**config.mk**
```make
export PLATFORM = ihp-sg13g2
export DESIGN_NAME = rv_regfile_sb
export DESIGN_NICKNAME = d
export VERILOG_FILES = /design/src/rtl/rv_regfile_sb_pkg.sv /design/src/rtl/rv_regfile_rdport.sv /design/src/rtl/rv_regfile_sb.sv
export SDC_FILE = /design/constraint.sdc
export NUM_CORES = 1
export LEC_CHECK = 0
export ABC_AREA = 1
export BUFFER_PORTS_ARGS = -buffer_cell sg13g2_buf_2
export CORE_MARGIN = 20
export CORE_UTILIZATION = 30
export DETAILED_ROUTE_END_ITERATION = 7
export SYNTH_ARGS = -nofsm -noshare
export SYNTH_HDL_FRONTEND = slang
export SYNTH_HIERARCHICAL = 1
export SYNTH_SLANG_ARGS = --single-unit
```
**constraint.sdc**
```tcl
create_clock -name clk -period 2.8 [get_ports clk]
set_clock_uncertainty 0.05 [all_clocks]
set_input_delay 0.56 -clock clk [delete_from_list [all_inputs] [get_ports clk]]
set_output_delay 0.56 -clock clk [all_outputs]
set_load 0.05 [all_outputs]
```
**src/rtl/rv_regfile_sb_pkg.sv**
```systemverilog
// Shared definitions for the scoreboarded register file.
// Holds the controller state enum and the default geometry constants
// used by the top level and the read-port sub-module.
package rv_regfile_sb_pkg;

  // INIT walks the register array clearing it, RUN is normal operation.
  typedef enum logic {
    INIT = 1'b0,
    RUN  = 1'b1
  } state_t;

  localparam int XLEN_DEFAULT = 32;
  localparam int NREG_DEFAULT = 32;
  localparam int NRP_DEFAULT  = 2;

endpackage : rv_regfile_sb_pkg

```
**src/rtl/rv_regfile_rdport.sv**
```systemverilog
// One combinational read port of the scoreboarded register file.
// Ports:
//   run          in   controller is in RUN (outputs forced to zero otherwise)
//   addr         in   register address for this port
//   stored_data  in   stored value of the addressed register (0 for x0)
//   stored_busy  in   stored busy bit of the addressed register
//   wr_en        in   writeback strobe of the current cycle
//   wr_addr      in   writeback register of the current cycle
//   wr_data      in   writeback data of the current cycle
//   data         out  read data
//   busy         out  scoreboard busy flag
module rv_regfile_rdport
  import rv_regfile_sb_pkg::*;
#(
  parameter int XLEN = XLEN_DEFAULT,
  parameter int AW   = $clog2(NREG_DEFAULT)
) (
  input  logic            run,
  input  logic [AW-1:0]   addr,
  input  logic [XLEN-1:0] stored_data,
  input  logic            stored_busy,
  input  logic            wr_en,
  input  logic [AW-1:0]   wr_addr,
  input  logic [XLEN-1:0] wr_data,
  output logic [XLEN-1:0] data,
  output logic            busy
);

  // x0 and the INIT phase always read as zero / not busy. A writeback
  // to the same register in this cycle is forwarded so a waiting
  // consumer sees the value (and a cleared busy) without an extra cycle.
  always_comb begin
    data = '0;
    busy = 1'b0;
    if (run && (addr != '0)) begin
      if (wr_en && (wr_addr == addr)) begin
        data = wr_data;
        busy = 1'b0;
      end else begin
        data = stored_data;
        busy = stored_busy;
      end
    end
  end

endmodule : rv_regfile_rdport

```
**src/rtl/rv_regfile_sb.sv**
```systemverilog
// Register file with a per-register scoreboard busy bit.
// After reset an INIT sequence clears registers 1..NREG-1, one per cycle,
// then ready rises. In RUN, resv_en marks a destination busy at issue time
// and wr_en writes the result back and clears the busy bit.
// Ports:
//   clk, rst_n   clock and asynchronous active-low reset
//   rs_addr      NRP packed read addresses (port i = slice i)
//   rs_data      NRP packed read data, combinational
//   rs_busy      per-port busy flag, combinational
//   resv_en/addr reserve a destination register
//   wr_en/addr/data  writeback
//   ready        high once the INIT sequence has completed
module rv_regfile_sb
  import rv_regfile_sb_pkg::*;
#(
  parameter  int XLEN = XLEN_DEFAULT,
  parameter  int NREG = NREG_DEFAULT,
  parameter  int NRP  = NRP_DEFAULT,
  localparam int AW   = $clog2(NREG)
) (
  input  logic                clk,
  input  logic                rst_n,
  input  logic [NRP*AW-1:0]   rs_addr,
  output logic [NRP*XLEN-1:0] rs_data,
  output logic [NRP-1:0]      rs_busy,
  input  logic                resv_en,
  input  logic [AW-1:0]       resv_addr,
  input  logic                wr_en,
  input  logic [AW-1:0]       wr_addr,
  input  logic [XLEN-1:0]     wr_data,
  output logic                ready
);

  state_t          state;
  logic [AW-1:0]   init_cnt;
  logic [NREG-1:0] busy;
  logic [NREG-1:0] busy_nxt;
  logic [XLEN-1:0] regs [1:NREG-1];
  logic            run;

  assign run = (state == RUN);

  // Controller: the init counter starts at 1 (x0 is not stored) and stops
  // at NREG-1 without wrapping; ready is registered alongside the state.
  always_ff @(posedge clk or negedge rst_n) begin
    if (!rst_n) begin
      state    <= INIT;
      init_cnt <= AW'(1);
      ready    <= 1'b0;
    end else begin
      case (state)
        INIT: begin
          if (init_cnt == AW'(NREG - 1)) begin
            state <= RUN;
            ready <= 1'b1;
          end else begin
            init_cnt <= init_cnt + 1'b1;
          end
        end
        RUN: begin
          state <= RUN;
          ready <= 1'b1;
        end
        default: begin
          state <= INIT;
          ready <= 1'b0;
        end
      endcase
    end
  end

  // Writeback clears, reservation sets; applying the set last lets a
  // same-cycle reservation (the newer producer) win over the writeback.
  always_comb begin
    busy_nxt = busy;
    if (run) begin
      if (wr_en && (wr_addr != '0)) begin
        busy_nxt[wr_addr] = 1'b0;
      end
      if (resv_en && (resv_addr != '0)) begin
        busy_nxt[resv_addr] = 1'b1;
      end
    end
    busy_nxt[0] = 1'b0;
  end

  always_ff @(posedge clk or negedge rst_n) begin
    if (!rst_n) begin
      busy <= '0;
    end else begin
      busy <= busy_nxt;
    end
  end

  // Data storage has no reset; INIT zeroes it before anything can read it.
  always_ff @(posedge clk) begin
    if (!run) begin
      if (init_cnt != '0) begin
        regs[init_cnt] <= '0;
      end
    end else if (wr_en && (wr_addr != '0)) begin
      regs[wr_addr] <= wr_data;
    end
  end

  for (genvar p = 0; p < NRP; p++) begin : g_rdport
    logic [AW-1:0]   port_addr;
    logic [XLEN-1:0] port_stored;

    assign port_addr   = rs_addr[p*AW +: AW];
    assign port_stored = (port_addr == '0) ? '0 : regs[port_addr];

    rv_regfile_rdport #(
      .XLEN(XLEN),
      .AW  (AW)
    ) u_rdport (
      .run        (run),
      .addr       (port_addr),
      .stored_data(port_stored),
      .stored_busy(busy[port_addr]),
      .wr_en      (wr_en),
      .wr_addr    (wr_addr),
      .wr_data    (wr_data),
      .data       (rs_data[p*XLEN +: XLEN]),
      .busy       (rs_busy[p])
    );
  end

endmodule : rv_regfile_sb

```
==> summary.txt, run 1 <==
Clock network
  – Root buffer cell: buf_16
  – CTS tree: built
  – Clock Latency Late Sink: 440 ps
  – CTS max path bufs: 4
  – Clock transition at path regs: 20 ps
  – CTS Buf Count: 178
  – Cts hold-fix bufs: 0
  – Clk sinks: 1,030
  – H-Tree Depth: 5

Power
  – Register share of total power: 52.7%
  – Switching power: 8.15 mW
  – Power Density: 265 mW/mm^2
  – Maximum VDD drop: 17.1 mV
  – Comb power frac: 11.4%
  – Switching share of power: 20.4%
  – Internal power: 31.7 mW
  – Clk pwr share: 35.9%
  – Lkg Pwr: 18,100 nW

Worst setup path
  – Start of the worst register-to-register path: run$_DFF_PN0_
  – Setup slack, reg-to-reg: 460 ps
  – CP max-delay cell: nand3_1
  – Critical Setup Path Class: primary input to primary output
  – Crit path capture type: primary output
  – Critical path launch point type: primary input
  – Crit-path cells: buf_4 > buf_2 > nor2_2 > buf_8 > buf_8 > buf_4 > nand2_1 > nand3_1 > nand3_1 > nand3_1 > nand2_1 > nor2_2 > nand2b_1 > nor2b_2 > buf_8
  – CP peak stage delay: 160 ps
  – Crit path arrival time: 2170 ps
  – Reg2reg end: regs[10][18]$_DFFE_PP_
  – Worst EP required: 2190 ps
  – Worst-path fanout max: 8
  – R2R cell count: 11

GRT
  – Largest net degree at the start of global routing: 17
  – First-pass GRT wire length: 567,000 um
  – Overflow after GRT: 0
  – Initial antenna violation count: 11
  – Tot GR Track Use: 10.5%
  – Number of global-route vias before repair: 66,000

Hold path
  – HP Class: flip-flop to flip-flop
  – Hold path startpoint: regs[19][12]$_DFFE_PP_
  – Hold-critical path endpoint: regs[19][12]$_DFFE_PP_
  – Hold Path Depth: 2

Logic synthesis
  – Synth warnings: 5
  – Seq cells post-synth: 1,030
  – Cells after Synth: 8,823
  – Avg Inst Size Synth: 14.6 sq um
  – Ys flop type: dfrbpq_1
  – Count leader, synth: nand2_1
  – Register area share after synthesis: 39.1%
  – Post-synth top cells: 1,433 x nand2_1, 1,317 x nand3_1, 1,236 x nand2_2, 1,030 x dfrbpq_1, 824 x a21oi_1
  – Post-Syn Area: 0.129 sq mm
  – Count of different cell masters after synthesis: 32
  – Area share of the largest cell type after synthesis: 39.1%
  – Cell taking the most area after synthesis: dfrbpq_1
  – Synth area leaders: dfrbpq_1 39%, nand2_2 10%, nand3_1 9.3%, nand2_1 8.1%, buf_16 7.4%

Timing
  – RSZ-0062 raised after global routing: yes
  – Max-slew violations: 0
  – Slew of the pin with the lowest slew margin: 597 ps
  – Pins over their fanout limit: 2
  – Final setup vio count: 0
  – Fmax achieved: 0.360 GHz
  – Final Hold Slack: 234 ps
  – Slew margin rel.: 76.2%
  – Hold Fails Final Rpt: 0
  – Final period utilization: 99.2%
  – Final min period: 2780 ps
  – Setup ws final: 22.2 ps

Place
  – Placed cell area: 0.140 sq mm
  – Port buffer count: 122
  – Post-place setup slack: -385 ps
  – Hpwl dp: 321,000 um
  – GPL Wtd Cong: 0.531

Floorplan
  – # Taps: 0
  – Row count: 172
  – Die Y: 696 um
  – Area of the core: 0.426 sq mm
  – Die Span X: 696 um
  – Starting Density: 30.3%
  – Die ar.: 0.485 sq mm
  – # IOs: 123

Detailed routing
  – Residual DRC count: 0
  – WL Metal4: 45,100 um
  – DR WL/cell: 37.3 um
  – Metal2 wire length: 187,000 um
  – Metal3 wire len: 175,000 um
  – Final WL: 408,000 um
  – Vias post-DR: 71,000
  – Drt first pass iters: 5
  – Iter 0 DRT Violations: 6,599
  – Vias per cell: 6.50
  – Final ANT Viol Nets: 0

Layout
  – Final nets: 11,000
  – Design area: 0.151 sq mm
  – Final design utilization: 35.3%
  – Register area: 0.0505 sq mm
  – Area Growth Syn to Fin: 16.6%
  – Fillers: 27,700
  – Multi-input gate area: 0.0591 sq mm
  – Share of post-route cells with drive strength above 1: 24.7%

Run status
  – Status: complete, but fails checks
  – Violated checks: max-fanout violations

Job
  – Max-cap viol count: 0
## worst max path at each step
stage / start / end / slack (ps) / depth (start not counted)
finish: rs_addr[1] / rs_data[31] / 20 / 15
global placement: rs_addr[5] / rs_data[46] / -410 / 16
CTS: rs_addr[5] / rs_data[63] / -30 / 16
global route: rs_addr[0] / rs_data[14] / -70 / 17
detailed placement: rs_addr[5] / rs_data[46] / -390 / 16
floorplan: rs_addr[0] / rs_data[18] / 290 / 14
## timing repair
action | in CTS | in global routing
resized for setup | 249 | 288
endpoints found under the setup margin | 66 | 66
setup buffers | 1 | 8
cloned | 0 | 0
pin swaps | 9 | 45
## power by group through the flow
stage / combinational [mW] / sequential [mW] / clock, mW
CTS: 4.29 / 21.0 / 14.2
global route: 4.86 / 21.0 / 14.8
floorplan: 2.57 / 21.1 / 0
detailed placement: 4.15 / 21.2 / 0
finish: 4.54 / 21.0 / 14.3
global placement: 4.13 / 21.2 / 0
## worst max-delay path, delay by kind of cell
kind | cells | cell delay, ps
simple gates | 9 | 940
buf+inv | 6 | 640
## sequential cells by signal (all words and copies together) (netlist names)
register / cells
regs: 992
run: 1
busy: 31
init_cnt: 5
ready: 1
## final cells by class
| cell class | instances | area share (%) |
|---|---|---|
| clock inverter | 1 | 0.00482 |
| timing repair buffer | 1854 | 15.4 |
| tie | 992 | 4.78 |
| sequential | 1030 | 33.5 |
| clock buffer | 179 | 5.39 |
| multi-input combinational | 6416 | 39.2 |
| inverter | 450 | 1.66 |
| antenna | 6 | 0.0217 |
## kinds of logic (layout without fill, tap and decap cells)
group | after synthesis | after routing | synth area share (%)
AOI/OAI and AO/OA | 1869 | 1869 | 13.7
xor gates and xnor gates | 6 | 6 | 0.0674
buffers and inverters | 1376 | 2484 | 15.8
DFF | 1030 | 1030 | 39.1
muxes | 1 | 1 | 0.0140
other | 1 | 998 | 0.00562
and+or+nand+nor | 4540 | 4540 | 31.4
## metal layers
metal | global-route usage (%) | up-vias | share of wire [%]
Metal1 | - | 33200 | -
Metal3 | 16.4 | 4428 | 43
Metal5 | 0.00346 | - | 0.25
Metal2 | 25.0 | 33200 | 46
Metal4 | 1.47 | 126 | 11
## cells in the final DEF, fill, tap and decap left out, drive strengths merged, types with 2 or more instances in the layout
cell / count
tiehi: 992
nand4: 8
a21o: 19
buf: 2033
a21oi: 824
xor2: 4
a22oi: 307
and2: 14
and3: 2
dfrbpq: 1030
o21ai: 703
a221oi: 16
xnor2: 2
nor2: 210
nand3: 1317
antennanp: 6
inv: 451
nor2b: 149
nand2: 2669
nor3: 47
nand2b: 123
## stage by stage
stage | instances | total power [mW] | setup TNS [ps]
6_report | 10900 | 39.9 | 0
5_1_grt | 10900 | 40.7 | -565
4_1_cts | 10900 | 39.5 | -107
3_5_place_dp | 10700 | 25.3 | -11910
3_3_place_gp | 10700 | 25.3 | -11690
2_1_floorplan | 9814 | 23.6 | 0
Note: power is estimated with default switching activity, not from simulation.
==> run 2: changes to the inputs <==
- GPL_TIMING_DRIVEN: not set -> 1
- SETUP_SLACK_MARGIN: not set -> 0.5
- SYNTH_HIERARCHICAL: 1 -> not set
==> summary.txt, run 2 <==
Timing
  – Slew of the pin with the lowest slew margin: 962 ps (+365 ps)
  – Max-slew violations: 0 (unchanged)
  – RSZ-0062 raised after global routing: yes
  – Fmax achieved: 0.388 GHz (+7.8%)
  – Final setup vio count: 0 (unchanged)
  – Hold Fails Final Rpt: 0 (unchanged)
  – Setup ws final: 223 ps (+201 ps)
  – Final Hold Slack: 233 ps (-1.04 ps)
  – Final period utilization: 92.0% (-7.2 points)
  – Sum Neg Setup Slack: 0 ps (unchanged)
  – Final min period: 2580 ps (-201 ps)
  – Pins over their fanout limit: 2 (unchanged)
  – Slew margin rel.: 61.6% (-15 points)

Layout
  – Design area: 0.167 sq mm (+11%)
  – Largest register FFs: 992 (unchanged)
  – Largest Register: regs
  – Final design utilization: 37.0% (+1.7 points)
  – Fillers: 28,900 (+4.4%)
  – Most common cell after layout, fill and taps aside: nand2_2
  – Area Growth Syn to Fin: 22.3%
  – Most frequent cells in the layout: 1,959 x nand2_2, 1,822 x nand2_1, 1,649 x nand3_1
  – Final nets: 12,100 (+11%)
  – Largest regs: regs x992, busy x31, init_cnt x5
  – Share of post-route cells with drive strength above 1: 31.3% (+6.6 points)

Detailed routing
  – Vias per cell: 5.89 (-9.3%)
  – Drt first pass iters: 5 (unchanged)
  – Final ANT Viol Nets: 0 (unchanged)
  – Vias post-DR: 71,300 (+0.32%)
  – Residual DRC count: 0 (unchanged)
  – DR WL/cell: 31.9 um (-15%)
  – Final WL: 385,000 um (-5.6%)
  – Iter 0 DRT Violations: 4,715 (-29%)

Hold path
  – HP Class: flip-flop to flip-flop

Clock network
  – CTS max path bufs: 4 (unchanged)
  – Clk sinks: 1,030 (unchanged)
  – CTS Buf Count: 178 (unchanged)
  – Clock transition at path regs: 20 ps (about the same)
  – Clock Latency Late Sink: 440 ps (about the same)
  – Root buffer cell: buf_16
  – H-Tree Depth: 5 (unchanged)
  – CTS tree: built
  – Cts hold-fix bufs: 0 (unchanged)

Logic synthesis
  – Count of different cell masters after synthesis: 32 (unchanged)
  – Simple-gate share of the synthesized area: 41.2% (+9.8 points)
  – Post-synthesis xor/xnor area fraction: 0.0743% (+0.0069 points)
  – Register area share after synthesis: 36.9% (-2.2 points)
  – Synth warnings: 1 (-4)
  – Cell taking the most area after synthesis: dfrbpq_1
  – Count leader, synth: nand2_1
  – Mux share of post-synthesis cell area: 0.0133% (-0.00078 points)
  – Largest family of logic cells by synthesized area: simple AND/OR/NAND/NOR gates
  – Cells after Synth: 9,921 (+12%)
  – Area share of the largest cell type after synthesis: 36.9% (-2.2 points)
  – Avg Inst Size Synth: 13.8 sq um (-5.8%)
  – Seq cells post-synth: 1,030 (unchanged)
  – Post-synthesis compound-gate area fraction: 5.99% (-7.7 points)
  – Post-Syn Area: 0.137 sq mm (+5.9%)
  – Synth area leaders: dfrbpq_1 37%, nand2_2 13%, nand2_1 11%, nand3_1 11%, buf_16 7.1%
  – Ys flop type: dfrbpq_1
  – Post-synth top cells: 2,129 x nand2_1, 1,652 x nand2_2, 1,649 x nand3_1, 1,030 x dfrbpq_1, 625 x inv_1

Worst setup path
  – Worst-path fanout max: 8 (unchanged)
  – Crit path arrival time: 1970 ps (-200 ps)
  – Crit path capture type: primary output
  – Most frequent cell on the critical path: buf_16
  – Critical path launch point type: primary input
  – Worst EP required: 2190 ps (about the same)
  – CP max-delay cell: buf_4
  – CP peak stage delay: 120 ps (-40 ps)
  – Critical Setup Path Class: primary input to primary output
  – Crit-path cells: buf_16 > buf_16 > buf_16 > buf_16 > buf_4 > buf_8 > buf_2 > a21oi_1 > o21ai_1 > a22oi_1 > nand2_2 > nand2_1 > buf_4 > nand2_2 > a21oi_2 > buf_8
  – CP delay by family, top: buffers and inverters
  – CP bufs+invs: 9 (+3)

Power
  – Switching share of power: 20.7% (+0.32 points)
  – Register share of total power: 51.6% (-1.1 points)
  – Maximum VDD drop: 15.0 mV (-13%)
  – Lkg Pwr: 18,900 nW (+4.5%)
  – Clk pwr share: 35.1% (-0.8 points)
  – Switching power: 8.47 mW (+3.9%)
  – Internal power: 32.3 mW (+1.9%)
  – Power Density: 244 mW/mm^2 (-7.8%)
  – Comb power frac: 13.4% (+2.0 points)

Floorplan
  – Starting Density: 30.3% (about the same)
  – Die Y: 715 um (+2.7%)
  – # Taps: 0 (unchanged)
  – # IOs: 123 (unchanged)
  – Die Span X: 715 um (+2.7%)
  – Area of the core: 0.452 sq mm (+5.9%)
  – Row count: 177 (+2.9%)
  – Die ar.: 0.511 sq mm (+5.5%)

Run status
  – Violated checks: max-fanout violations
  – Status: complete, but fails checks

Place
  – GPL Wtd Cong: 0.543 (+2.4%)
  – Hpwl dp: 303,000 um (-5.6%)
  – Post-place setup slack: -481 ps (-95.6 ps)
  – Port buffer count: 122 (unchanged)
  – Placed cell area: 0.148 sq mm (+6.2%)

Job
  – Max-cap viol count: 0 (unchanged)

GRT
  – Largest net degree at the start of global routing: 17 (unchanged)
  – Overflow after GRT: 0 (unchanged)
  – Number of global-route vias before repair: 70,300 (+6.4%)
  – Tot GR Track Use: 9.33% (-1.2 points)
  – First-pass GRT wire length: 552,000 um (-2.7%)
  – Initial antenna violation count: 4 (-7)
==> run 2: cell types whose count changed after synthesis, sizes merged, moves of 54 or more <==
cell / change
o21ai: -443
a22oi: -268
nand2: +1112
a21oi: -239
inv: +182
nor2: +358
nand2b: -54
nand3: +332
nor3: +119
==> run 2: cells by family (layout without fill, tap and decap cells) <==
logic type / count (synthesis) / in the layout
AO/OA/AOI/OAI: 892 / 892
XOR/XNOR: 7 / 7
buffers and inverters: 1579 / 2751
flip-flops: 1030 / 1030
multiplexers: 1 / 1
other: 1 / 996
AND/OR/NAND/NOR: 6411 / 6411
==> run 2: metal layers <==
| metal | up-vias | global-route usage [%] | wire [um] |
|---|---|---|---|
| Metal1 | 35700 | - | - |
| Metal2 | 32700 | 20.3 | 175000 |
| Metal3 | 2812 | 16.8 | 187000 |
| Metal4 | 96 | 0.329 | 20800 |
| Metal5 | - | 0.147 | 1770 |
==> run 2: worst register-to-register path, stage delays in order (launching register included) <==
cell,delay (ps)
dfrbpq_1,220
nand2_1,80
nand2b_2,140
buf_8,120
buf_1,90
nor2b_1,710
buf_4,350
nand3_1,130
nand2_2,50
==> run 2: power by group through the flow <==
stage               combinational [mW]  clock, mW  sequential (mW)
floorplan                         2.90          0             21.1
global placement                  4.44          0             21.2
detailed placement                4.45          0             21.2
CTS                               4.96       14.3             21.0
global route                      5.82       14.9             21.1
finish                            5.45       14.3             21.1
==> run 2: per-stage QoR <==
| step | instances | total power [mW] |
|---|---|---|
| after CTS | 12000 | 40.3 |
| after global placement | 11800 | 25.6 |
| after detailed placement | 11800 | 25.7 |
| after global routing | 12100 | 41.8 |
| after floorplan | 10900 | 24.0 |
| final | 12100 | 40.8 |
==> run 2: layout make-up <==
cell class	instances	area, sq um	area share (%)
clock inverters	1	7.26	0.00434
diodes	4	21.8	0.0130
clock buffers	179	8120	4.86
multi-input cells	7311	67500	40.4
flip-flops and latches	1030	50500	30.2
repair buffers	1939	30300	18.1
tie cells	992	7200	4.31
inverters	632	3560	2.13
==> run 2: timing repair <==
item | 4_1_cts | 5_1_grt
pin swaps | 191 | 316
setup buffers | 45 | 52
setup endpoints to repair | 66 | 66
gates resized for setup | 765 | 649
==> run 2: final timing paths <==
check / endpoint / depth (start not counted) / slack [ps] / start
max: rs_data[37] / 16 / 220 / rs_addr[5]
max in group asynchronous: busy[10]$_DFFE_PN0P_ / 3 / 1860 / rst_n
min in group asynchronous: busy[27]$_DFFE_PN0P_ / 1 / 310 / rst_n
min reg2reg: regs[15][11]$_DFFE_PP_ / 2 / 230 / regs[15][11]$_DFFE_PP_
min: regs[15][11]$_DFFE_PP_ / 2 / 230 / regs[15][11]$_DFFE_PP_
max reg2reg: regs[24][16]$_DFFE_PP_ / 8 / 730 / run$_DFF_PN0_
==> run 3: changes to the inputs <==
- PLACE_DENSITY_LB_ADDON: not set -> 0.08
==> summary.txt, run 3 (same netlist as run 2, synthesis figures left out) <==
Run status
  – Status: complete, but fails checks
  – Violated checks: max-fanout violations

Floorplan
  – Starting Density: 30.3% (unchanged)
  – Row count: 177 (unchanged)
  – # Taps: 0 (unchanged)
  – Die ar.: 0.511 sq mm (unchanged)
  – Die Span X: 715 um (unchanged)
  – Area of the core: 0.452 sq mm (unchanged)
  – Die Y: 715 um (unchanged)
  – # IOs: 123 (unchanged)

Layout
  – Most frequent cells in the layout: 1,949 x nand2_2, 1,832 x nand2_1, 1,649 x nand3_1
  – Largest regs: regs x992, busy x31, init_cnt x5
  – Final nets: 12,300 (+1.1%)
  – Design area: 0.170 sq mm (+1.6%)
  – Most common cell after layout, fill and taps aside: nand2_2
  – Share of post-route cells with drive strength above 1: 32.1% (+0.82 points)
  – Largest register FFs: 992 (unchanged)
  – Largest Register: regs
  – Finished Layout Cells: 12,200 (+1.0%)
  – Area Growth Syn to Fin: 24.2%

Detailed routing
  – DR WL/cell: 38.1 um (+20%)
  – Residual DRC count: 0 (unchanged)
  – Final ANT Viol Nets: 0 (unchanged)
  – Iter 0 DRT Violations: 4,148 (-12%)
  – Vias per cell: 5.83 (-1.1%)
  – Vias post-DR: 71,200 (-0.098%)
  – Final WL: 465,000 um (+21%)
  – Drt first pass iters: 5 (unchanged)

GRT
  – Number of global-route vias before repair: 72,400 (+3.0%)
  – Largest net degree at the start of global routing: 17 (unchanged)
  – Overflow after GRT: 0 (unchanged)
  – First-pass GRT wire length: 644,000 um (+17%)
  – Tot GR Track Use: 11.4% (+2.0 points)
  – Initial antenna violation count: 6 (+2)

Timing
  – Final period utilization: 99.5% (+7.4 points)
  – Slew margin rel.: 83.9% (+22 points)
  – Final setup vio count: 0 (unchanged)
  – Final min period: 2780 ps (+208 ps)
  – Hold Fails Final Rpt: 0 (unchanged)
  – Sum Neg Setup Slack: 0 ps (unchanged)
  – Slew of the pin with the lowest slew margin: 403 ps (-559 ps)
  – Max-slew violations: 0 (unchanged)
  – RSZ-0062 raised after global routing: yes
  – Pins over their fanout limit: 1 (-1)
  – Fmax achieved: 0.359 GHz (-7.5%)

Clock network
  – Clock transition at path regs: 20 ps (about the same)
  – Clock Latency Late Sink: 450 ps (about the same)
  – Clk sinks: 1,030 (unchanged)
  – CTS tree: built
  – Root buffer cell: buf_16
  – H-Tree Depth: 5 (unchanged)
  – CTS Buf Count: 178 (unchanged)
  – CTS max path bufs: 4 (unchanged)

Job
  – Max-cap viol count: 0 (unchanged)

Worst setup path
  – Critical Setup Path Class: primary input to primary output
  – Crit path arrival time: 2170 ps (+200 ps)
  – Crit path capture type: primary output
  – CP Launch Point: rs_addr[6]
  – Critical path launch point type: primary input
  – Start of the worst register-to-register path: run$_DFF_PN0_
  – Worst-path fanout max: 7 (-1)
  – Worst EP required: 2190 ps (about the same)

Power
  – Power Density: 244 mW/mm^2 (about the same)
  – Maximum VDD drop: 7.53 mV (-50%)
  – Lkg Pwr: 18,700 nW (-1.3%)

Hold path
  – HP Class: flip-flop to flip-flop
  – Hold path startpoint: regs[17][18]$_DFFE_PP_

Place
  – GPL Wtd Cong: 0.544 (+0.20%)
  – Hpwl dp: 375,000 um (+24%)
  – Port buffer count: 122 (unchanged)
  – Placed Cells: 11,900 (+1.0%)
  – Placed cell area: 0.153 sq mm (+2.9%)
run 3: cell types whose count changed in the layout (fill, tap and decap cells not counted), sizes merged:
cell and change:
buf +128, antennanp -3
run 3: critical path: stages:
cell and delay, ps:
buf_2 80, buf_16 80, inv_2 50, buf_8 100, buf_8 90, buf_8 90, buf_2 80, a21oi_1 80
o21ai_1 70, a22oi_1 110, nand2_2 80, buf_8 80, nand2_2 50, nand2_2 60, a21oi_2 260, buf_8 160
buf_16 70
run 3: cell type report:
class	count	area [sq um]
diodes	1	5.44
clock buffers	179	8120
clock inverters	1	7.26
fillers	29600	282000
inverters	632	3550
multi-input cells	7311	67100
flip-flops and latches	1030	50500
tie cells	992	7200
repair buffers	2067	33400
run 3: timing repair:
item                       in CTS  in global routing
pin swaps                      98                228
hold buffers                    0                  0
setup buffers                  37                 67
resized for setup             680                531
setup endpoints to repair     180                102
hold endpoints to repair        0                  0
run 3: worst paths after layout:
kind                                                 to  slack [ps]  cells past startpoint
worst max-delay path                        rs_data[60]          20                     17
worst max register to register    regs[2][27]$_DFFE_PP_         710                     10
min in group asynchronous          busy[27]$_DFFE_PN0P_         310                      1
max in group asynchronous       init_cnt[1]$_DFFE_PN0P_        1880                      3
worst min register to register   regs[17][18]$_DFFE_PP_         230                      2
worst min-delay path             regs[17][18]$_DFFE_PP_         230                      2
run 3: where the power goes:
part	total (mW)	internal (mW)	switching, mW
logic	5.83	2.46	3.37
clock network	14.6	9.32	5.29
registers	21.1	20.7	0.324
run 3: per-layer routing:
layer | up-vias | routed length [um] | GRT usage [%]
Metal1 | 35900 | - | -
Metal2 | 33300 | 229000 | 25.9
Metal3 | 1973 | 217000 | 19.6
Metal4 | 49 | 18300 | 0.583
Metal5 | - | 912 | 0.0405
run 3: per-stage QoR:
stage	hold slack, ps	setup slack (ps)	power, mW	util (%)
2_1_floorplan	214	514	24.0	-
3_3_place_gp	226	-448	26.3	33.8
3_5_place_dp	227	-449	26.3	33.8
4_1_cts	116	-133	41.3	36.7
5_1_grt	107	-200	42.8	37.6
6_report	232	15.2	41.5	37.6
